This design was run with modified .lib files in place of the original ASAP7 PDK's. Gate delays, capacitances and power were changed (see the excerpt below), so these are not the results of the original ASAP7. The PDK's .lef, .gds and wire RC files are unchanged.

--- src/rtl/alu_arbiter.sv ---
// alu_arbiter: shares one combinational 32-bit ALU between two requesters.
// Each requester has a valid/ready request channel and a valid/ready
// response channel. A single result register holds one result at a time.
// Throughput is one op per cycle and latency is one cycle.
//
// Parameters:
//   FIXED_PRIO  0: round-robin between requesters, 1: requester 0 always wins
// Ports:
//   clk, rst_n                 clock, synchronous active-low reset
//   req_valid[1:0]             requester i presents an operation
//   req_ready[1:0]             operation of requester i accepted this cycle (one-hot or 00)
//   req{0,1}_src_a/_src_b      operands (shift amount is src_b[4:0])
//   req{0,1}_op/_alt           ALU op and alt bit (sub, sra)
//   rsp_valid[1:0]             rsp_res belongs to requester i
//   rsp_ready[1:0]             requester i consumes the response
//   rsp_res[31:0]              registered ALU result, driven even when not valid
module alu_arbiter #(
  parameter int unsigned FIXED_PRIO = 0
) (
  input  logic        clk,
  input  logic        rst_n,
  input  logic [1:0]  req_valid,
  output logic [1:0]  req_ready,
  input  logic [31:0] req0_src_a,
  input  logic [31:0] req0_src_b,
  input  logic [2:0]  req0_op,
  input  logic        req0_alt,
  input  logic [31:0] req1_src_a,
  input  logic [31:0] req1_src_b,
  input  logic [2:0]  req1_op,
  input  logic        req1_alt,
  output logic [1:0]  rsp_valid,
  input  logic [1:0]  rsp_ready,
  output logic [31:0] rsp_res
);

  localparam logic [2:0] OpAdd  = 3'b000;
  localparam logic [2:0] OpSll  = 3'b001;
  localparam logic [2:0] OpSlt  = 3'b010;
  localparam logic [2:0] OpSltu = 3'b011;
  localparam logic [2:0] OpXor  = 3'b100;
  localparam logic [2:0] OpSrl  = 3'b101;
  localparam logic [2:0] OpOr   = 3'b110;
  localparam logic [2:0] OpAnd  = 3'b111;

  logic        slot_full_q, slot_full_d;
  logic        slot_owner_q, slot_owner_d;
  logic [31:0] slot_res_q, slot_res_d;
  logic        last_grant_q, last_grant_d;

  logic        drain;
  logic        can_accept;
  logic        accept;
  logic        grant_idx;

  logic [31:0] alu_a, alu_b, alu_res;
  logic [2:0]  alu_op;
  logic        alu_alt;
  logic [4:0]  shamt;

  // Owner's rsp_ready only; the non-owner bit is ignored.
  assign drain      = slot_full_q & rsp_ready[slot_owner_q];
  assign can_accept = ~slot_full_q | drain;

  always_comb begin
    req_ready = 2'b00;
    if (rst_n && can_accept) begin
      case (req_valid)
        2'b01:   req_ready = 2'b01;
        2'b10:   req_ready = 2'b10;
        2'b11: begin
          if (FIXED_PRIO != 0) begin
            req_ready = 2'b01;
          end else begin
            // Alternate away from the previous winner.
            req_ready = last_grant_q ? 2'b01 : 2'b10;
          end
        end
        default: req_ready = 2'b00;
      endcase
    end
  end

  assign accept    = |req_ready;
  assign grant_idx = req_ready[1];

  // Operand mux follows the grant so only one ALU is needed.
  always_comb begin
    if (grant_idx) begin
      alu_a   = req1_src_a;
      alu_b   = req1_src_b;
      alu_op  = req1_op;
      alu_alt = req1_alt;
    end else begin
      alu_a   = req0_src_a;
      alu_b   = req0_src_b;
      alu_op  = req0_op;
      alu_alt = req0_alt;
    end
  end

  assign shamt = alu_b[4:0];

  always_comb begin
    alu_res = 32'h0;
    case (alu_op)
      OpAdd:   alu_res = alu_alt ? (alu_a - alu_b) : (alu_a + alu_b);
      OpSll:   alu_res = alu_a << shamt;
      OpSlt:   alu_res = {31'b0, $signed(alu_a) < $signed(alu_b)};
      OpSltu:  alu_res = {31'b0, alu_a < alu_b};
      OpXor:   alu_res = alu_a ^ alu_b;
      OpSrl:   alu_res = alu_alt ? $unsigned($signed(alu_a) >>> shamt) : (alu_a >> shamt);
      OpOr:    alu_res = alu_a | alu_b;
      OpAnd:   alu_res = alu_a & alu_b;
      default: alu_res = 32'h0;
    endcase
  end

  // Accept takes priority over drain so that a same-cycle drain+accept
  // leaves the slot full with the new result (no bubble).
  always_comb begin
    slot_full_d  = slot_full_q;
    slot_owner_d = slot_owner_q;
    slot_res_d   = slot_res_q;
    last_grant_d = last_grant_q;
    if (accept) begin
      slot_full_d  = 1'b1;
      slot_owner_d = grant_idx;
      slot_res_d   = alu_res;
      last_grant_d = grant_idx;
    end else if (drain) begin
      slot_full_d  = 1'b0;
    end
  end

  // last_grant resets to 1 so requester 0 wins the first contended cycle.
  always_ff @(posedge clk) begin
    if (!rst_n) begin
      slot_full_q  <= 1'b0;
      slot_owner_q <= 1'b0;
      slot_res_q   <= 32'h0;
      last_grant_q <= 1'b1;
    end else begin
      slot_full_q  <= slot_full_d;
      slot_owner_q <= slot_owner_d;
      slot_res_q   <= slot_res_d;
      last_grant_q <= last_grant_d;
    end
  end

  assign rsp_valid = {slot_full_q & slot_owner_q, slot_full_q & ~slot_owner_q};
  assign rsp_res   = slot_res_q;

endmodule

--- config.mk ---
export PLATFORM = asap7
export DESIGN_NAME = alu_arbiter
export DESIGN_NICKNAME = d
export VERILOG_FILES = /design/src/rtl/alu_arbiter.sv
export SDC_FILE = /design/constraint.sdc
export NUM_CORES = 1
export LEC_CHECK = 0
export BUFFER_PORTS_ARGS = -buffer_cell BUFx2_ASAP7_75t_R
export CAP_MARGIN = 40
export CORE_UTILIZATION = 42
export CORNER = WC
export CTS_CLUSTER_SIZE = 30
export DETAILED_ROUTE_END_ITERATION = 16
export HOLD_SLACK_MARGIN = 2.0
export PLACE_DENSITY_LB_ADDON = 0.25
export SYNTH_ARGS = -nofsm -noshare
export SYNTH_HDL_FRONTEND = slang
export SYNTH_SLANG_ARGS = --single-unit
export WC_NLDM_LIB_FILES = /design/modified/asap7sc7p5t_AO_RVT_SS_nldm_211120.lib /design/modified/asap7sc7p5t_INVBUF_RVT_SS_nldm_220122.lib /design/modified/asap7sc7p5t_OA_RVT_SS_nldm_211120.lib /design/modified/asap7sc7p5t_SIMPLE_RVT_SS_nldm_211120.lib /design/modified/asap7sc7p5t_SEQ_RVT_SS_nldm_220123.lib
--- constraint.sdc ---
# times in ps, capacitances in fF
create_clock -name clk -period 550 [get_ports clk]
set_clock_uncertainty 5 [all_clocks]
set_input_delay 27.5 -clock clk [delete_from_list [all_inputs] [get_ports clk]]
set_output_delay 27.5 -clock clk [all_outputs]
set_load 0.5 [all_outputs]
--- asap7_excerpts/config.mk ---
# From asap7/config.mk (excerpt)
# A value set with ?= is a default, which the design's own settings replace.
export DONT_USE_CELLS          = *x1p*_ASAP7* *xp*_ASAP7*
export DONT_USE_CELLS          += SDF* ICG*
export MIN_ROUTING_LAYER       ?= M2
export MIN_CLK_ROUTING_LAYER   ?= M4
export MAX_ROUTING_LAYER       ?= M7
--- asap7_excerpts/tech.lef ---
# From asap7/lef/asap7_tech_1x_201209.lef (excerpt)
LAYER M1
  TYPE ROUTING ;
  DIRECTION VERTICAL ;
  PITCH 0.036 ;
  WIDTH 0.018 ;
END M1
LAYER M2
  TYPE ROUTING ;
  DIRECTION HORIZONTAL ;
  WIDTH 0.018 ;
  PITCH 0.045 0.036 ;
END M2
LAYER M3
  TYPE ROUTING ;
  DIRECTION VERTICAL ;
  PITCH 0.036 ;
  WIDTH 0.018 ;
END M3
LAYER M4
  TYPE ROUTING ;
  DIRECTION HORIZONTAL ;
  PITCH 0.048 ;
  WIDTH 0.024 ;
END M4
LAYER M5
  TYPE ROUTING ;
  DIRECTION VERTICAL ;
  PITCH 0.048 ;
  WIDTH 0.024 ;
END M5
LAYER M6
  TYPE ROUTING ;
  DIRECTION HORIZONTAL ;
  PITCH 0.064 ;
  WIDTH 0.032 ;
END M6
LAYER M7
  TYPE ROUTING ;
  DIRECTION VERTICAL ;
  PITCH 0.064 ;
  WIDTH 0.032 ;
  TYPE ROUTING ;
  DIRECTION VERTICAL ;
END M7
# From asap7/lef/asap7sc7p5t_28_R_1x_220121a.lef (excerpt)
SITE asap7sc7p5t
  CLASS CORE ;
  SIZE 0.054 BY 0.270 ;
END asap7sc7p5t
--- asap7_excerpts/setRC.tcl ---
# From asap7/setRC.tcl (excerpt)
# Resistance in kohm and capacitance in fF, per um of wire. Final timing uses extracted values instead.
set_layer_rc -layer M2 -resistance 4.62311E-02 -capacitance 1.84542E-01
set_layer_rc -layer M3 -resistance 3.63251E-02 -capacitance 1.53955E-01
set_layer_rc -layer M4 -resistance 2.03083E-02 -capacitance 1.89434E-01
set_layer_rc -layer M5 -resistance 1.93005E-02 -capacitance 1.71593E-01
set_layer_rc -layer M6 -resistance 1.18619E-02 -capacitance 1.76146E-01
set_layer_rc -layer M7 -resistance 1.25311E-02 -capacitance 1.47030E-01
set_wire_rc -signal -resistance 3.23151E-02 -capacitance 1.73323E-01
set_wire_rc -clock -resistance 5.13971E-02 -capacitance 1.44549E-01
--- asap7_excerpts/modified/cells.lib ---
/* modified .lib: these are not the original PDK's values */
/* An excerpt, not the whole library; the values are the modified ones that the flow read. Cells:
   for some kinds of gate, the type with the most instances after synthesis of run 1. It also covers
   part of the worst setup path after layout of run 1. Some of that path's arcs have their delay
   table, with only the index points near the path's slews and loads. Where several tables fit an
   arc's edges, the slowest sets its delay; tables that set no delay on this path are left out.
   Further tables are examples, with their first few index points only. Units and nominal
   conditions, the same in each file, are given once. Everything else is left out. */
/* /design/modified/asap7sc7p5t_AO_RVT_SS_nldm_211120.lib (modified) */
library (asap7sc7p5t_AO_RVT_SS_nldm_211120) {
  delay_model : table_lookup;
  capacitive_load_unit (1,ff);
  leakage_power_unit : "1pW";
  time_unit : "1ps";
  voltage_unit : "1V";
  input_threshold_pct_fall : 50;
  input_threshold_pct_rise : 50;
  nom_voltage : 0.63;
  output_threshold_pct_fall : 50;
  output_threshold_pct_rise : 50;
  slew_lower_threshold_pct_fall : 10;
  slew_lower_threshold_pct_rise : 10;
  slew_upper_threshold_pct_fall : 90;
  slew_upper_threshold_pct_rise : 90;
  lu_table_template (delay_template_7x7_x1) {
    variable_1 : input_net_transition;
    variable_2 : total_output_net_capacitance;
  }
  power_lut_template (power_template_7x7_x1) {
    variable_1 : input_transition_time;
    variable_2 : total_output_net_capacitance;
  }
  cell (AO21x1_ASAP7_75t_R) {
    area : 0.08748;
    leakage_power () {
      value : 1196.68;
    }
    pin (Y) {
      direction : output;
      function : "(A1 * A2) + (B)";
      max_capacitance : 46.08;
      timing () {
        related_pin : "B";
        timing_sense : positive_unate;
        timing_type : combinational;
        when : "(!A1 * A2)";
        cell_fall (delay_template_7x7_x1) {
          index_1 ("10, 20, 40");
          index_2 ("0.72, 1.44, 2.88");
          values ( \
            "29.6264, 33.8321, 41.0517", \
            "31.7596, 35.9758, 43.1955", \
            "36.0427, 40.261, 47.5038" \
          );
        }
      }
      internal_power () {
        related_pin : "B";
        when : "(!A1 * !A2)";
        rise_power (power_template_7x7_x1) {
          index_1 ("5, 10, 20");
          index_2 ("0.72, 1.44");
          values ( \
            "0.114769, 0.118534", \
            "0.111444, 0.115355", \
            "0.105332, 0.108792" \
          );
        }
      }
    }
    pin (A1) {
      direction : input;
      capacitance : 0.483636;
      rise_capacitance : 0.483636;
      fall_capacitance : 0.476636;
    }
    pin (A2) {
      direction : input;
      capacitance : 0.496557;
      rise_capacitance : 0.496333;
      fall_capacitance : 0.496557;
    }
    pin (B) {
      direction : input;
      capacitance : 0.497393;
      rise_capacitance : 0.493821;
      fall_capacitance : 0.497393;
    }
  }
  cell (AO221x1_ASAP7_75t_R) {
    area : 0.1458;
    pin (Y) {
      direction : output;
      function : "(A1 * A2) + (B1 * B2) + (C)";
      max_capacitance : 46.08;
      timing () {
        related_pin : "A2";
        timing_sense : positive_unate;
        timing_type : combinational;
        when : "(A1 * B1 * !B2 * !C)";
        cell_fall (delay_template_7x7_x1) {
          index_1 ("20, 40");
          index_2 ("0.72, 1.44");
          values ( \
            "43.7732, 48.8209", \
            "47.3212, 52.3852" \
          );
        }
      }
    }
    pin (A1) {
      direction : input;
      capacitance : 0.410926;
      rise_capacitance : 0.40826;
      fall_capacitance : 0.410926;
    }
    pin (A2) {
      direction : input;
      capacitance : 0.380388;
      rise_capacitance : 0.379533;
      fall_capacitance : 0.380388;
    }
    pin (B1) {
      direction : input;
      capacitance : 0.454637;
      rise_capacitance : 0.454532;
      fall_capacitance : 0.454637;
    }
    pin (B2) {
      direction : input;
      capacitance : 0.423997;
      rise_capacitance : 0.423997;
      fall_capacitance : 0.420152;
    }
    pin (C) {
      direction : input;
      capacitance : 0.421021;
      rise_capacitance : 0.417083;
      fall_capacitance : 0.421021;
    }
  }
}
/* /design/modified/asap7sc7p5t_INVBUF_RVT_SS_nldm_220122.lib (modified) */
library (asap7sc7p5t_INVBUF_RVT_SS_nldm_211120) {
  lu_table_template (delay_template_7x7_x1) {
    variable_1 : input_net_transition;
    variable_2 : total_output_net_capacitance;
  }
  cell (BUFx2_ASAP7_75t_R) {
    area : 0.0729;
    leakage_power () {
      value : 1112.68;
    }
    pin (Y) {
      direction : output;
      function : "A";
      max_capacitance : 92.16;
    }
    pin (A) {
      direction : input;
      capacitance : 0.390005;
      rise_capacitance : 0.390005;
      fall_capacitance : 0.389909;
    }
  }
  cell (BUFx6f_ASAP7_75t_R) {
    area : 0.1458;
    pin (Y) {
      direction : output;
      function : "A";
      max_capacitance : 184.32;
      timing () {
        related_pin : "A";
        timing_sense : positive_unate;
        timing_type : combinational;
        cell_fall (delay_template_7x7_x1) {
          index_1 ("20, 40, 80");
          index_2 ("2.88, 5.76");
          values ( \
            "17.573, 19.6374", \
            "21.7702, 23.8487", \
            "27.9506, 30.1854" \
          );
        }
      }
    }
    pin (A) {
      direction : input;
      capacitance : 0.861815;
      rise_capacitance : 0.861815;
      fall_capacitance : 0.860875;
    }
  }
  cell (INVx1_ASAP7_75t_R) {
    area : 0.04374;
    leakage_power () {
      value : 537.44;
    }
    pin (Y) {
      direction : output;
      function : "!A";
      max_capacitance : 46.08;
      timing () {
        related_pin : "A";
        timing_sense : negative_unate;
        timing_type : combinational;
        cell_rise (delay_template_7x7_x1) {
          index_1 ("5, 10");
          index_2 ("0.72, 1.44, 2.88");
          values ( \
            "6.2597, 9.21268, 15.0436", \
            "7.37447, 10.3478, 16.1854" \
          );
        }
      }
    }
    pin (A) {
      direction : input;
      capacitance : 0.399349;
      rise_capacitance : 0.399349;
      fall_capacitance : 0.398897;
    }
  }
}
/* /design/modified/asap7sc7p5t_OA_RVT_SS_nldm_211120.lib (modified) */
library (asap7sc7p5t_OA_RVT_SS_nldm_211120) {
  lu_table_template (delay_template_7x7_x1) {
    variable_1 : input_net_transition;
    variable_2 : total_output_net_capacitance;
  }
  power_lut_template (power_template_7x7_x1) {
    variable_1 : input_transition_time;
    variable_2 : total_output_net_capacitance;
  }
  cell (OA211x2_ASAP7_75t_R) {
    area : 0.11664;
    pin (Y) {
      direction : output;
      function : "(A1 * B * C) + (A2 * B * C)";
      max_capacitance : 92.16;
      timing () {
        related_pin : "B";
        timing_sense : positive_unate;
        timing_type : combinational;
        when : "(A1 * A2 * C)";
        cell_fall (delay_template_7x7_x1) {
          index_1 ("5, 10, 20, 40, 80");
          index_2 ("1.44, 2.88, 5.76");
          values ( \
            "35.8193, 40.0407, 46.6916", \
            "36.9709, 41.2041, 47.856", \
            "39.1486, 43.3801, 50.0216", \
            "43.9252, 48.1538, 54.8274", \
            "54.2621, 58.379, 65.0177" \
          );
        }
      }
    }
    pin (A1) {
      direction : input;
      capacitance : 0.434417;
      rise_capacitance : 0.432052;
      fall_capacitance : 0.434417;
    }
    pin (A2) {
      direction : input;
      capacitance : 0.462147;
      rise_capacitance : 0.462147;
      fall_capacitance : 0.461715;
    }
    pin (B) {
      direction : input;
      capacitance : 0.350344;
      rise_capacitance : 0.350344;
      fall_capacitance : 0.345538;
    }
    pin (C) {
      direction : input;
      capacitance : 0.36015;
      rise_capacitance : 0.36015;
      fall_capacitance : 0.353538;
    }
  }
  cell (OA21x2_ASAP7_75t_R) {
    area : 0.10206;
    leakage_power () {
      value : 2870.03;
    }
    pin (Y) {
      direction : output;
      function : "(A1 * B) + (A2 * B)";
      max_capacitance : 92.16;
      internal_power () {
        related_pin : "B";
        when : "(!A1 * A2)";
        rise_power (power_template_7x7_x1) {
          index_1 ("5, 10, 20");
          index_2 ("1.44, 2.88, 5.76");
          values ( \
            "0.198222, 0.206929, 0.215042", \
            "0.195448, 0.203849, 0.212102", \
            "0.190764, 0.198372, 0.206613" \
          );
        }
      }
    }
    pin (A1) {
      direction : input;
      capacitance : 0.492485;
      rise_capacitance : 0.487998;
      fall_capacitance : 0.492485;
    }
    pin (A2) {
      direction : input;
      capacitance : 0.521207;
      rise_capacitance : 0.521207;
      fall_capacitance : 0.520459;
    }
    pin (B) {
      direction : input;
      capacitance : 0.510344;
      rise_capacitance : 0.510344;
      fall_capacitance : 0.504525;
    }
  }
}
/* /design/modified/asap7sc7p5t_SIMPLE_RVT_SS_nldm_211120.lib (modified) */
library (asap7sc7p5t_SIMPLE_RVT_SS_nldm_211120) {
  lu_table_template (delay_template_7x7_x1) {
    variable_1 : input_net_transition;
    variable_2 : total_output_net_capacitance;
  }
  power_lut_template (power_template_7x7_x1) {
    variable_1 : input_transition_time;
    variable_2 : total_output_net_capacitance;
  }
  cell (AND3x1_ASAP7_75t_R) {
    area : 0.08748;
    leakage_power () {
      value : 829.29;
    }
    pin (Y) {
      direction : output;
      function : "(A * B * C)";
      max_capacitance : 46.08;
      internal_power () {
        related_pin : "C";
        rise_power (power_template_7x7_x1) {
          index_1 ("5, 10");
          index_2 ("0.72, 1.44");
          values ( \
            "0.101771, 0.105553", \
            "0.0993427, 0.103041" \
          );
        }
      }
    }
    pin (A) {
      direction : input;
      capacitance : 0.422474;
      rise_capacitance : 0.421225;
      fall_capacitance : 0.422474;
    }
    pin (B) {
      direction : input;
      capacitance : 0.393572;
      rise_capacitance : 0.393572;
      fall_capacitance : 0.386528;
    }
    pin (C) {
      direction : input;
      capacitance : 0.392964;
      rise_capacitance : 0.392964;
      fall_capacitance : 0.384558;
    }
  }
  cell (AND3x2_ASAP7_75t_R) {
    area : 0.10206;
    pin (Y) {
      direction : output;
      function : "(A * B * C)";
      max_capacitance : 92.16;
      timing () {
        related_pin : "B";
        timing_sense : positive_unate;
        timing_type : combinational;
        cell_fall (delay_template_7x7_x1) {
          index_1 ("5, 10, 20");
          index_2 ("1.44, 2.88");
          values ( \
            "21.0942, 24.8185", \
            "22.5738, 26.301", \
            "25.7056, 29.4071" \
          );
        }
      }
    }
    pin (A) {
      direction : input;
      capacitance : 0.422012;
      rise_capacitance : 0.42188;
      fall_capacitance : 0.422012;
    }
    pin (B) {
      direction : input;
      capacitance : 0.392301;
      rise_capacitance : 0.392301;
      fall_capacitance : 0.384972;
    }
    pin (C) {
      direction : input;
      capacitance : 0.417511;
      rise_capacitance : 0.417511;
      fall_capacitance : 0.409359;
    }
  }
  cell (MAJx2_ASAP7_75t_R) {
    area : 0.13122;
    leakage_power () {
      value : 2771.37;
    }
    pin (Y) {
      direction : output;
      function : "(A * B) + (A * C) + (B * C)";
      max_capacitance : 92.16;
      timing () {
        related_pin : "A";
        timing_sense : positive_unate;
        timing_type : combinational;
        cell_rise (delay_template_7x7_x1) {
          index_1 ("5, 10, 20");
          index_2 ("1.44, 2.88");
          values ( \
            "22.8312, 27.0716", \
            "23.9295, 28.1581", \
            "26.2314, 30.4507" \
          );
        }
      }
    }
    pin (A) {
      direction : input;
      capacitance : 0.41691;
      rise_capacitance : 0.416695;
      fall_capacitance : 0.41691;
    }
    pin (B) {
      direction : input;
      capacitance : 0.784672;
      rise_capacitance : 0.778373;
      fall_capacitance : 0.784672;
    }
    pin (C) {
      direction : input;
      capacitance : 0.661966;
      rise_capacitance : 0.661966;
      fall_capacitance : 0.660686;
    }
  }
  cell (NAND2x1_ASAP7_75t_R) {
    area : 0.08748;
    leakage_power () {
      value : 856.716;
    }
    pin (Y) {
      direction : output;
      function : "(!A) + (!B)";
      max_capacitance : 46.08;
      timing () {
        related_pin : "A";
        timing_sense : negative_unate;
        timing_type : combinational;
        cell_rise (delay_template_7x7_x1) {
          index_1 ("5, 10, 20");
          index_2 ("0.72, 1.44, 2.88");
          values ( \
            "12.6808, 16.7017, 24.5741", \
            "14.0737, 18.1291, 26.0342", \
            "17.0706, 21.1015, 29.0068" \
          );
        }
      }
    }
    pin (A) {
      direction : input;
      capacitance : 0.721421;
      rise_capacitance : 0.721421;
      fall_capacitance : 0.696088;
    }
    pin (B) {
      direction : input;
      capacitance : 0.721066;
      rise_capacitance : 0.720995;
      fall_capacitance : 0.721066;
    }
  }
  cell (NOR2x1_ASAP7_75t_R) {
    area : 0.08748;
    leakage_power () {
      value : 933.246;
    }
    pin (Y) {
      direction : output;
      function : "(!A * !B)";
      max_capacitance : 46.08;
      timing () {
        related_pin : "A";
        timing_sense : negative_unate;
        timing_type : combinational;
        cell_rise (delay_template_7x7_x1) {
          index_1 ("5, 10, 20");
          index_2 ("0.72, 1.44");
          values ( \
            "15.1997, 20.2683", \
            "16.9787, 22.0849", \
            "20.0584, 25.2028" \
          );
        }
      }
    }
    pin (A) {
      direction : input;
      capacitance : 0.808576;
      rise_capacitance : 0.785259;
      fall_capacitance : 0.808576;
    }
    pin (B) {
      direction : input;
      capacitance : 0.821862;
      rise_capacitance : 0.821862;
      fall_capacitance : 0.820381;
    }
  }
  cell (OR3x1_ASAP7_75t_R) {
    area : 0.08748;
    leakage_power () {
      value : 853.235;
    }
    pin (Y) {
      direction : output;
      function : "(A) + (B) + (C)";
      max_capacitance : 46.08;
    }
    pin (A) {
      direction : input;
      capacitance : 0.477786;
      rise_capacitance : 0.477786;
      fall_capacitance : 0.477142;
    }
    pin (B) {
      direction : input;
      capacitance : 0.444486;
      rise_capacitance : 0.438749;
      fall_capacitance : 0.444486;
    }
    pin (C) {
      direction : input;
      capacitance : 0.444939;
      rise_capacitance : 0.437166;
      fall_capacitance : 0.444939;
    }
  }
  cell (OR4x1_ASAP7_75t_R) {
    area : 0.10206;
    pin (Y) {
      direction : output;
      function : "(A) + (B) + (C) + (D)";
      max_capacitance : 46.08;
      timing () {
        related_pin : "B";
        timing_sense : positive_unate;
        timing_type : combinational;
        cell_fall (delay_template_7x7_x1) {
          index_1 ("10, 20, 40");
          index_2 ("0.72, 1.44");
          values ( \
            "59.3614, 66.2487", \
            "61.3082, 68.2016", \
            "65.6685, 72.5487" \
          );
        }
      }
    }
    pin (A) {
      direction : input;
      capacitance : 0.48197;
      rise_capacitance : 0.48197;
      fall_capacitance : 0.479518;
    }
    pin (B) {
      direction : input;
      capacitance : 0.443596;
      rise_capacitance : 0.438028;
      fall_capacitance : 0.443596;
    }
    pin (C) {
      direction : input;
      capacitance : 0.440092;
      rise_capacitance : 0.433214;
      fall_capacitance : 0.440092;
    }
    pin (D) {
      direction : input;
      capacitance : 0.456703;
      rise_capacitance : 0.448303;
      fall_capacitance : 0.456703;
    }
  }
  cell (XOR2x2_ASAP7_75t_R) {
    area : 0.16038;
    leakage_power () {
      value : 1777.43;
    }
    pin (Y) {
      direction : output;
      function : "(A * !B) + (!A * B)";
      max_capacitance : 92.16;
      timing () {
        related_pin : "A";
        timing_sense : positive_unate;
        timing_type : combinational;
        when : "!B";
        cell_rise (delay_template_7x7_x1) {
          index_1 ("5, 10");
          index_2 ("1.44, 2.88");
          values ( \
            "26.8892, 31.8592", \
            "28.0748, 33.0342" \
          );
        }
      }
    }
    pin (A) {
      direction : input;
      capacitance : 0.618496;
      rise_capacitance : 0.57196;
      fall_capacitance : 0.618496;
    }
    pin (B) {
      direction : input;
      capacitance : 0.657844;
      rise_capacitance : 0.657844;
      fall_capacitance : 0.652001;
    }
  }
}
/* /design/modified/asap7sc7p5t_SEQ_RVT_SS_nldm_220123.lib (modified) */
library (asap7sc7p5t_SEQ_RVT_SS_nldm_220123) {
  lu_table_template (delay_template_7x7) {
    variable_1 : input_net_transition;
    variable_2 : total_output_net_capacitance;
  }
  cell (DFFHQNx1_ASAP7_75t_R) {
    area : 0.2916;
    leakage_power () {
      value : 2329.7;
    }
    pin (QN) {
      direction : output;
      function : "IQN";
      max_capacitance : 46.08;
      timing () {
        related_pin : "CLK";
        timing_sense : non_unate;
        timing_type : rising_edge;
        cell_fall (delay_template_7x7) {
          index_1 ("5, 10, 20");
          index_2 ("0.72, 1.44, 2.88");
          values ( \
            "46.8814, 52.531, 61.424", \
            "48.1142, 53.7609, 62.6627", \
            "50.575, 56.2217, 65.1171" \
          );
        }
      }
    }
    pin (CLK) {
      direction : input;
      capacitance : 0.375176;
      rise_capacitance : 0.375116;
      fall_capacitance : 0.375176;
    }
    pin (D) {
      direction : input;
      capacitance : 0.44077;
      rise_capacitance : 0.44077;
      fall_capacitance : 0.435672;
    }
    ff (IQN,IQNN) {
      clocked_on : "CLK";
      next_state : "!D";
    }
  }
}
Results with the modified .lib:
# ---- Use of the excerpt's cells after synthesis of run 1
# cell_type n area_um2
set synth_cell_usage {}
lappend synth_cell_usage {AO21x1 262 22.920}
lappend synth_cell_usage {BUFx2 193 14.070}
lappend synth_cell_usage {OA21x2 192 19.596}
lappend synth_cell_usage {AND3x1 173 15.134}
lappend synth_cell_usage {OA211x2 156 18.196}
lappend synth_cell_usage {INVx1 148 6.474}
lappend synth_cell_usage {OR3x1 133 11.635}
lappend synth_cell_usage {NAND2x1 123 10.760}
lappend synth_cell_usage {AO221x1 83 12.101}
lappend synth_cell_usage {OR4x1 62 6.328}
lappend synth_cell_usage {NOR2x1 62 5.424}
lappend synth_cell_usage {XOR2x2 41 6.576}
lappend synth_cell_usage {DFFHQNx1 35 10.206}
lappend synth_cell_usage {MAJx2 27 3.543}
lappend synth_cell_usage {{types not in the excerpt (30)} 647 78.557}
lappend synth_cell_usage {{all cells} 2337 241.518}

# ---- Cell delays on the worst setup path of the routed design of run 1
# With extracted wires. A load is pins plus wire; the timer also models wire resistance, so a delay can differ from the table's value at that load.
dict set report layout_launch {
  kind {register to register}
  launch_clk_at_ps 42.9
}
# cell_type pins edge_in_out input_wire_delay_ps input_transition_ps fanout output_load_fF arc_delay_ps out_arrival_ps
set layout_path_arcs {}
lappend layout_path_arcs {DFFHQNx1 {CLK to QN} {rise to fall} 0.0 17.7 2 1.39 55.2 98.1}
lappend layout_path_arcs {AND2x4 {B to Y} {fall to fall} 0.1 26.6 2 1.91 27.9 126.1}
lappend layout_path_arcs {AO211x2 {B to Y} {fall to fall} 0.1 10.5 3 2.40 37.0 163.2}
lappend layout_path_arcs {BUFx6f {A to Y} {fall to fall} 0.2 20.1 5 4.77 18.5 181.8}
lappend layout_path_arcs {BUFx3 {A to Y} {fall to fall} 1.4 11.0 2 0.97 15.7 198.8}
lappend layout_path_arcs {AND3x2 {B to Y} {fall to fall} 0.0 6.6 3 2.17 23.4 222.3}
lappend layout_path_arcs {BUFx3 {A to Y} {fall to fall} 0.1 14.8 7 4.29 20.7 243.0}
lappend layout_path_arcs {OR4x1 {A to Y} {fall to fall} 0.2 14.0 2 2.19 68.4 311.6}
lappend layout_path_arcs {OA211x2 {B to Y} {fall to fall} 0.5 41.9 1 0.60 42.0 354.0}
lappend layout_path_arcs {AO21x1 {B to Y} {fall to fall} 0.0 13.6 2 1.06 32.3 386.4}
lappend layout_path_arcs {AO32x1 {A2 to Y} {fall to fall} 0.1 16.8 2 2.06 48.9 435.3}
lappend layout_path_arcs {AO221x1 {A2 to Y} {fall to fall} 0.4 29.5 1 0.83 46.2 482.0}
lappend layout_path_arcs {OA211x2 {B to Y} {fall to fall} 0.1 18.8 1 0.65 36.5 518.6}
lappend layout_path_arcs {OR4x1 {B to Y} {fall to fall} 0.1 13.7 1 0.66 59.5 578.2}
lappend layout_path_arcs {AO22x2 {A2 to Y} {fall to fall} 0.1 23.2 1 0.53 36.7 614.9}
dict set report layout_capture {
  arrival_time_ps 615.0
  required_ps 582.2
  path_slack_ps -32.8
}

Results with the modified .lib:
==> results.tsv, run 1 <==
metric	value	unit
most frequent cells in the layout	600 x BUFx3, 253 x AO21x1, 192 x OA21x2	
FF+latch count, synth	35	
Worst Setup Start Kind	register	
crit end category	register	
post-route cell area	316	um^2
Worst Tran Pin Value	119	ps
Routed WL	10.7	mm
Data arrival, critical path	615	ps
Vias/cell	9.12	
# port buffers	177	
FFs w/ async S/R, synth	0	%
antenna cell count	0	
layout overhead on the synthesized area	30.7	%
final worst setup slack	-32.8	ps
hold slack	36.9	ps
max-slew violation count	0	
CP Class	reg -> reg	
fin crit share	106	%
Final Critical Period	583	ps
# H-tree levels	2	
Net Count, Synth	2479	
GRT Overall Usage	18.0	%
multi-input combinational cell area	212	um^2
clk sinks	35	
CTS Buffer Depth	2	
layout net count	3165	
sequential cell area	10.2	um^2
Cell Rows	88	
Final Hold Viols	0	
relative slew slack	62.7	%
DIE HEIGHT	26.0	um
largest net degree at the start of global routing	48	
fillcell total	3115	
Antenna Nets Post-Route	0	
number of global-route vias before repair	24400	
synthesized cell area	242	um^2
CORE AREA	568	um^2
Final Core Density	55.5	%
DR iter-0 viols	1009	
final setup TNS	-513	ps
Die ar.	675	um^2
HP Class	in -> reg	
via count	29200	
Inserted Clock Buffers	5	
Lkg Pwr	3030	nW
placed insts	3127	
DP Area	305	um^2
post-DR wirelength/cell	3.34	um
CTS clk-pin slew, worst paths	18	ps
post-synth cell types	44	
first-pass GRT wire length	14.8	mm
RSZ-0062 raised after global routing	true	
Total Power	1.11	mW
worst skew pair latency	43	ps
power per cell area	3520	mW/mm^2
die width	26.0	um
Layout Cells excl Fill	3200	
CP Data Required Time	582	ps
final setup violation count	25	
IO Count	178	
max-cap violations	0	
outcome	complete, but fails checks	
CTS tree	built	
synth warn	1	
gr ovfl total	0	
VDD IR max	1.38	mV
Residual DRC	0	
DP HPWL	8.99	mm
sequential share of the synthesized area	4.23	%
Clock Root Buffer	BUFx8	
Fmax	1.72	GHz
GPL Wtd Cong	0.749	
most common cell after layout, fill and taps aside	BUFx3	
critical path fanouts, max	7	
drt first pass iters	5	
share of cells above drive strength 1	55.1	%
Initial Util	42.5	%
dominant synthesized flop cell	DFFHQNx1	
violated checks	negative setup slack	
pre-CTS setup slack	-29.1	ps
Synth Instances	2337	
Syn Area/Cell	0.103	um^2
-- cell usage after synthesis, types with 9 or more instances --
library cell | count | share of area, %
OR3x1 | 133 | 4.8
AND3x1 | 173 | 6.3
BUFx3 | 11 | 0.40
AND4x1 | 68 | 2.9
BUFx2 | 193 | 5.8
OA31x2 | 11 | 1.0
NOR2x1 | 62 | 2.2
MAJx2 | 27 | 1.5
AOI22x1 | 26 | 1.6
AOI21x1 | 56 | 2.7
AO32x1 | 25 | 1.2
AO221x1 | 83 | 5.0
NAND2x1 | 123 | 4.5
XOR2x2 | 41 | 2.7
NAND3x1 | 11 | 0.73
OA21x2 | 192 | 8.1
AO22x1 | 19 | 1.0
OA22x2 | 14 | 0.85
NOR3x1 | 9 | 0.60
AOI211x1 | 23 | 1.7
OAI21x1 | 43 | 2.1
INVx1 | 148 | 2.7
OA211x2 | 156 | 7.5
AO21x1 | 262 | 9.5
OR4x1 | 62 | 2.6
DFFHQNx1 | 35 | 4.2
AND2x2 | 136 | 4.9
AO211x2 | 10 | 0.97
XNOR2x2 | 39 | 2.6
OR2x2 | 85 | 3.1
-- layer usage --
metal | up-vias | wire length [um] | share of wire (%) | GRT usage, %
M1 | 10200 | - | - | -
M2 | 15100 | 3240 | 30 | 40.3
M3 | 3403 | 4710 | 44 | 33.7
M4 | 449 | 2130 | 20 | 8.71
M5 | 20 | 554 | 5.2 | 5.42
M6 | 2 | 31 | 0.29 | 0
M7 | - | 11 | 0.10 | 0.182
-- sequential cells by signal, summed over array words and instances, names as in the netlist --
register / count
last_grant_q: 1
rsp_res: 32
slot_owner_q: 1
slot_full_q: 1
-- kinds of logic after synthesis --
| group | share of synthesized area (%) |
|---|---|
| buffers and inverters | 8.93 |
| and+or+nand+nor | 33.3 |
| adders and majority gates | 1.47 |
| DFF | 4.23 |
| AOI/OAI and AO/OA | 46.7 |
| xor gates and xnor gates | 5.31 |
-- critical path: stages (launching register included) --
cell      delay, ps
DFFHQNx1         55
AND2x4           28
AO211x2          37
BUFx6f           18
BUFx3            16
AND3x2           23
BUFx3            21
OR4x1            68
OA211x2          42
AO21x1           32
AO32x1           49
AO221x1          46
OA211x2          37
OR4x1            60
AO22x2           37
-- where the power goes --
group | switching, mW | internal, mW | total, mW
Clock | 0.0249 | 0.0467 | 0.0716
Sequential | 0.00221 | 0.0788 | 0.0810
Combinational | 0.349 | 0.607 | 0.959
-- path summary, 6_finish.rpt --
path / start / end / slack (ps) / cells past startpoint
worst min-delay path: rst_n / rsp_res[4]$_SDFFE_PN0P_ / 37 / 4
worst max-delay path: slot_owner_q$_SDFFE_PN0P_ / rsp_res[10]$_SDFFE_PN0P_ / -33 / 14
worst min register to register: rsp_res[4]$_SDFFE_PN0P_ / rsp_res[4]$_SDFFE_PN0P_ / 57 / 1
worst max register to register: slot_owner_q$_SDFFE_PN0P_ / rsp_res[10]$_SDFFE_PN0P_ / -33 / 14
-- cell type report --
cell class / count / share of cell area [%]
multi-input combinational: 1949 / 67.0
timing repair buffer: 883 / 25.7
sequential: 35 / 3.23
inverter: 149 / 2.07
tap: 176 / 1.63
clock buffer: 5 / 0.277
clock inverter: 3 / 0.0878
-- what timing repair did --
action                                  4_1_cts  5_1_grt
pin swaps                                    71       83
gates cloned                                  2        4
hold buffers                                  0        0
resized for setup                            34       33
setup buffers                                27       35
endpoints found under the setup margin       26       30
Note: power is estimated with default switching activity, not from simulation.
==> run 2, diff against run 1 <==
--- a/config.mk
+++ b/config.mk
@@ -13,6 +13,7 @@
 export DETAILED_ROUTE_END_ITERATION = 16
 export HOLD_SLACK_MARGIN = 2.0
 export PLACE_DENSITY_LB_ADDON = 0.25
+export REMOVE_ABC_BUFFERS = 1
 export SYNTH_ARGS = -nofsm -noshare
 export SYNTH_HDL_FRONTEND = slang
 export SYNTH_SLANG_ARGS = --single-unit
==> constraint.sdc (replaced) <==
# times in ps, capacitances in fF
create_clock -name clk -period 550 [get_ports clk]
set_clock_uncertainty 5 [all_clocks]
set_input_delay 27.5 -clock clk [delete_from_list [all_inputs] [get_ports clk]]
set_output_delay 27.5 -clock clk [all_outputs]
set_load 1 [all_outputs]
Results with the modified .lib:
==> run 2 against run 1 <==
Against the previous run:
- the run still ends with negative setup slack unresolved
- utilization increased by 1.7 points
- worst hold slack got worse by 1.6 ps
- routed wire length down 0.22%
- combinational power up 4%
- final cell count rose by 2.8%
- sequential share of layout area decreased by 0.095 points
==> results.tsv, run 2 (synthesized netlist as in run 1, its figures left out) <==
metric	value	unit	change
Inserted Clock Buffers	5		unchanged
post-route cell area	325	um^2	+3.0%
Crit path largest cell delay	70	ps	+2 ps
layout net count	3253		+2.8%
outcome	complete, but fails checks		
Vias/cell	8.98		-1.6%
# H-tree levels	2		unchanged
Routed WL	10.7	mm	-0.22%
die width	26.0	um	unchanged
post-DR wirelength/cell	3.24	um	-2.9%
power per cell area	3560	mW/mm^2	+0.98%
crit path to	rsp_res[30]$_SDFFE_PN0P_		
DP HPWL	8.67	mm	-3.5%
critical-path cell list	AND2x4 -> AO211x2 -> BUFx6f -> BUFx12f -> BUFx6f -> BUFx3 -> AND3x1 -> OR4x1 -> OR4x1 -> OA211x2 -> OR3x1 -> AO221x1 -> AO221x1 -> AOI22x1 -> NAND3x1		
Initial Util	42.5	%	unchanged
Clock Root Buffer	BUFx8		
crit end category	register		
max-slew violation count	0		unchanged
first-pass GRT wire length	15.1	mm	+1.9%
DR iter-0 viols	973		-3.6%
Total Power	1.16	mW	+4.0%
via count	29500		+1.1%
worst skew pair latency	41	ps	-2 ps
Setup crit start	slot_owner_q$_SDFFE_PN0P_		
Critical R2R Launch	slot_owner_q$_SDFFE_PN0P_		
most frequent cells in the layout	679 x BUFx3, 255 x AO21x1, 192 x OA21x2		
largest net degree at the start of global routing	39		-19%
critical path fanouts, max	5		-2
drt first pass iters	5		unchanged
max-cap violations	0		unchanged
placed insts	3203		+2.4%
CTS clk-pin slew, worst paths	14	ps	-3 ps
fin crit share	109	%	+3.0 points
gr ovfl total	0		unchanged
Fmax	1.67	GHz	-2.7%
depth of the most critical reg-to-reg path	15		+1
final worst setup slack	-49.3	ps	-16.5 ps
pre-CTS setup slack	-41.2	ps	-12.1 ps
antenna cell count	0		unchanged
CTS Buffer Depth	2		unchanged
CP Data Required Time	583	ps	about the same
Critical Path Stages	15		+1
Residual DRC	0		unchanged
DP Area	312	um^2	+2.1%
Lkg Pwr	3170	nW	+4.9%
HP Class	in -> reg		
share of cells above drive strength 1	56.2	%	+1.2 points
most common cell after layout, fill and taps aside	BUFx3		
Worst Setup Start Kind	register		
Layout Cells excl Fill	3288		+2.8%
fillcell total	3112		-0.096%
Final Hold Viols	0		unchanged
IO Count	178		unchanged
# port buffers	177		unchanged
Cell Rows	88		unchanged
hold bufs inserted after CTS	0		unchanged
VDD IR max	1.71	mV	+23%
CP top delay family	simple AND/OR/NAND/NOR gates		
CTS tree	built		
critical path buffer and inverter count	4		+1
layout overhead on the synthesized area	34.6	%	
Worst R2R Setup Slack	-49	ps	-16 ps
CP Class	reg -> reg		
Largest register FFs	32		unchanged
Die ar.	675	um^2	unchanged
CORE AREA	568	um^2	unchanged
RSZ-0062 raised after global routing	true		
Antenna Nets Post-Route	0		unchanged
number of global-route vias before repair	25500		+4.4%
final setup violation count	29		+16%
worst r2r dst	rsp_res[30]$_SDFFE_PN0P_		
sequential cell area	10.2	um^2	unchanged
GPL Wtd Cong	0.708		-5.5%
Final Critical Period	599	ps	+16.5 ps
hold slack	35.3	ps	-1.60 ps
DIE HEIGHT	26.0	um	unchanged
GRT Overall Usage	18.2	%	+0.19 points
multi-input combinational cell area	211	um^2	-0.19%
Worst Tran Pin Value	89.7	ps	-29.5 ps
violated checks	negative setup slack		
clk sinks	35		unchanged
Data arrival, critical path	632	ps	+17 ps
Slowest-stage cell, CP	OR4x1		
relative slew slack	72.0	%	+9.2 points
==> run 2: how the worst min path moves through the flow <==
stage                     cells past startpoint                    start  slack (ps)                         to
after global routing                          5                    rst_n          35  last_grant_q$_SDFFE_PN1P_
final                                         4                    rst_n          35    rsp_res[4]$_SDFFE_PN0P_
after CTS                                     4                    rst_n          33    rsp_res[4]$_SDFFE_PN0P_
after global placement                        1  rsp_res[4]$_SDFFE_PN0P_          59    rsp_res[4]$_SDFFE_PN0P_
after floorplan                               1                    rst_n          25   slot_full_q$_SDFFE_PN0P_
after detailed placement                      1  rsp_res[4]$_SDFFE_PN0P_          60    rsp_res[4]$_SDFFE_PN0P_
==> run 2: area by class of cell <==
type                       count  share of cell area, %
multi-input combinational   1949                   64.9
timing repair buffer         971                   28.0
sequential                    35                   3.14
inverter                     149                   2.01
tap                          176                   1.58
clock buffer                   7                  0.314
clock inverter                 1                 0.0224
==> run 2: repair_timing <==
action                                  4_1_cts  5_1_grt
resized for setup                            75       17
pin swaps                                   150       77
gates cloned                                  6        1
setup buffers                                50       22
endpoints found under the setup margin       27       31
==> run 2: per-stage QoR <==
step           setup TNS, ps  utilization, %
3_5_place_dp            -662            54.8
4_1_cts                 -517            56.7
3_3_place_gp            -505            54.8
5_1_grt                -1103            57.2
2_1_floorplan         -25026               -
6_report                -821            57.2
==> run 2: routing by layer <==
metal / track usage [%] / vias up / wire [um]
M1: - / 10400 / -
M2: 38.6 / 15500 / 3170
M3: 36.7 / 3216 / 5000
M4: 8.75 / 446 / 2010
M5: 4.49 / 10 / 483
M6: 0 / 2 / 1
M7: 0 / - / 0
==> run 2: where the power goes <==
part           switching, mW  internal (mW)  leakage [nW]
clock network         0.0249         0.0495          11.7
logic                  0.351          0.647          3090
registers            0.00300         0.0789          72.4
total                  0.379          0.775          3170
==> run 2: worst min-delay path: stages <==
cell	delay, ps
BUFx2	16
INVx1	9
BUFx3	25
AOI211x1	17
==> run 3, diff against run 2 <==
--- a/config.mk
+++ b/config.mk
@@ -14,6 +14,7 @@
 export HOLD_SLACK_MARGIN = 2.0
 export PLACE_DENSITY_LB_ADDON = 0.25
 export REMOVE_ABC_BUFFERS = 1
+export SKIP_LAST_GASP = 1
 export SYNTH_ARGS = -nofsm -noshare
 export SYNTH_HDL_FRONTEND = slang
 export SYNTH_SLANG_ARGS = --single-unit
Results with the modified .lib:
==> run 3 against run 2 <==
Against the previous run:
- the run still ends with negative setup slack unresolved
- maximum frequency increased by 0.89%
- final cell count rose by 0.12%
- largest cell class unchanged
- largest power group unchanged
- power hardly changed
- final area about the same
- sequential power about the same
- worst hold slack worse by 0.62 ps
- register-to-register slack improved by 5 ps
- non-clock buffer count up 4
- combinational power is essentially flat
- sequential cell count is the same
- sequential share of layout area about the same
==> results.tsv, run 3 (synthesized netlist as in run 1, its figures left out) <==
metric	value	unit	change
RSZ-0062 raised after global routing	true		
VDD IR max	1.71	mV	+0.35%
GRT Overall Usage	18.2	%	about the same
Crit path largest cell delay	70	ps	about the same
multi-input combinational cell area	211	um^2	unchanged
Inserted Clock Buffers	5		unchanged
CP Class	reg -> reg		
Clock Root Buffer	BUFx8		
sequential cell area	10.2	um^2	unchanged
post-DR wirelength/cell	3.24	um	about the same
final setup violation count	28		-3.4%
gr ovfl total	0		unchanged
outcome	complete, but fails checks		
power per cell area	3560	mW/mm^2	about the same
Residual DRC	0		unchanged
Final Critical Period	594	ps	-5.28 ps
DR iter-0 viols	962		-1.1%
Worst Setup Start Kind	register		
Lkg Pwr	3170	nW	about the same
Slowest-stage cell, CP	OR4x1		
Final Core Density	57.2	%	about the same
CTS tree	built		
GPL Wtd Cong	0.708		unchanged
largest net degree at the start of global routing	39		unchanged
CORE AREA	568	um^2	unchanged
HP Class	in -> reg		
# H-tree levels	2		unchanged
most common cell after layout, fill and taps aside	BUFx3		
Total Power	1.16	mW	about the same
antenna cell count	0		unchanged
via count	29600		+0.30%
DP HPWL	8.67	mm	unchanged
Antenna Nets Post-Route	0		unchanged
violated checks	negative setup slack		
Routed WL	10.7	mm	+0.15%
die width	26.0	um	unchanged
Die ar.	675	um^2	unchanged
IO Count	178		unchanged
clk sinks	35		unchanged
Fmax	1.68	GHz	+0.89%
critical path fanouts, max	5		unchanged
Final Hold Viols	0		unchanged
relative slew slack	72.0	%	about the same
CTS Buffer Depth	2		unchanged
Data arrival, critical path	627	ps	-5 ps
# port buffers	177		unchanged
max-slew violation count	0		unchanged
max-cap violations	0		unchanged
fillcell total	3121		+0.29%
Largest register FFs	32		unchanged
layout net count	3257		+0.12%
CP Data Required Time	583	ps	about the same
drt first pass iters	6		+1
M2 wire length	3.11	mm	-1.6%
layout overhead on the synthesized area	34.7	%	about the same
CTS clk-pin slew, worst paths	14	ps	about the same
Vias/cell	8.99		+0.18%
critical-path cell list	AND2x4 -> AO211x2 -> BUFx6f -> BUFx12f -> BUFx6f -> BUFx3 -> AND3x1 -> OR4x1 -> OR4x1 -> OA211x2 -> OR3x1 -> AO221x1 -> AO221x1 -> AOI22x1 -> NAND3x1		
fin crit share	108	%	-0.96 points
DR WL M3	4.96	mm	-0.66%
hold slack	34.6	ps	-0.619 ps
DR WL M4	2.06	mm	+2.4%
Initial Util	42.5	%	unchanged
hold bufs inserted after CTS	0		unchanged
worst skew pair latency	42	ps	about the same
pre-CTS setup slack	-41.2	ps	unchanged
final worst setup slack	-44.0	ps	+5.28 ps
Worst Tran Pin Value	89.6	ps	-0.146 ps
most frequent cells in the layout	686 x BUFx3, 255 x AO21x1, 192 x OA21x2		
crit end category	register		
number of global-route vias before repair	25500		+0.17%
Cell Rows	88		unchanged
first-pass GRT wire length	15.1	mm	about the same
DIE HEIGHT	26.0	um	unchanged
share of cells above drive strength 1	56.3	%	+0.088 points
==> run 3: cell types whose count changed in the layout (fill, tap and decap cells not counted) <==
cell     delta
BUFx3       +7
AND2x2      +1
AND2x4      -1
BUFx12f     -1
BUFx4       -1
BUFx6f      -1
NAND2x1     -1
NAND2x2     +1
==> run 3: final timing paths <==
check / depth (start not counted) / to / slack (ps) / start
worst max-delay path: 15 / rsp_res[30]$_SDFFE_PN0P_ / -44 / slot_owner_q$_SDFFE_PN0P_
worst min-delay path: 4 / rsp_res[4]$_SDFFE_PN0P_ / 35 / rst_n
worst max register to register: 15 / rsp_res[30]$_SDFFE_PN0P_ / -44 / slot_owner_q$_SDFFE_PN0P_
worst min register to register: 1 / rsp_res[4]$_SDFFE_PN0P_ / 58 / rsp_res[4]$_SDFFE_PN0P_
==> run 3: area by class of cell <==
type | instances | area share, %
tap | 176 | 1.58
inverter | 149 | 2.01
clock buffer | 7 | 0.314
sequential | 35 | 3.14
multi-input combinational | 1949 | 64.9
clock inverter | 1 | 0.0224
timing repair buffer | 975 | 28.0
==> run 3: timing repair <==
action                                  CTS  global route
endpoints found under the setup margin   27            31
setup buffers                            50            27
gates resized for setup                  70            18
pin swaps                               144            82
gates cloned                              6             1
==> run 3: per-stage QoR <==
step,std cells,instance area (um^2),setup TNS (ps)
finish,3292,325,-830
global route,3292,325,-1114
CTS,3267,322,-526
detailed placement,3203,312,-662
global placement,3203,312,-505
floorplan,2133,226,-25026
==> run 3: per-layer routing <==
layer | track usage (%) | share of wire (%)
M6 | 0 | 0.22
M2 | 38.4 | 29
M7 | 0 | 0
M5 | 4.60 | 4.8
M4 | 8.82 | 19
M3 | 36.7 | 47
==> run 3: power breakdown <==
group | leakage, nW | internal [mW] | switching (mW)
Clock | 11.7 | 0.0495 | 0.0249
Sequential | 72.4 | 0.0788 | 0.00297
Combinational | 3090 | 0.647 | 0.351
Total | 3170 | 0.776 | 0.378
==> run 3: worst max-delay path: cells and delay by family, from the launching register on <==
| family | cells | cell delay [ps] |
|---|---|---|
| flops | 1 | 55 |
| compound gates | 5 | 210 |
| simple gates | 6 | 248 |
| buf+inv | 4 | 66 |
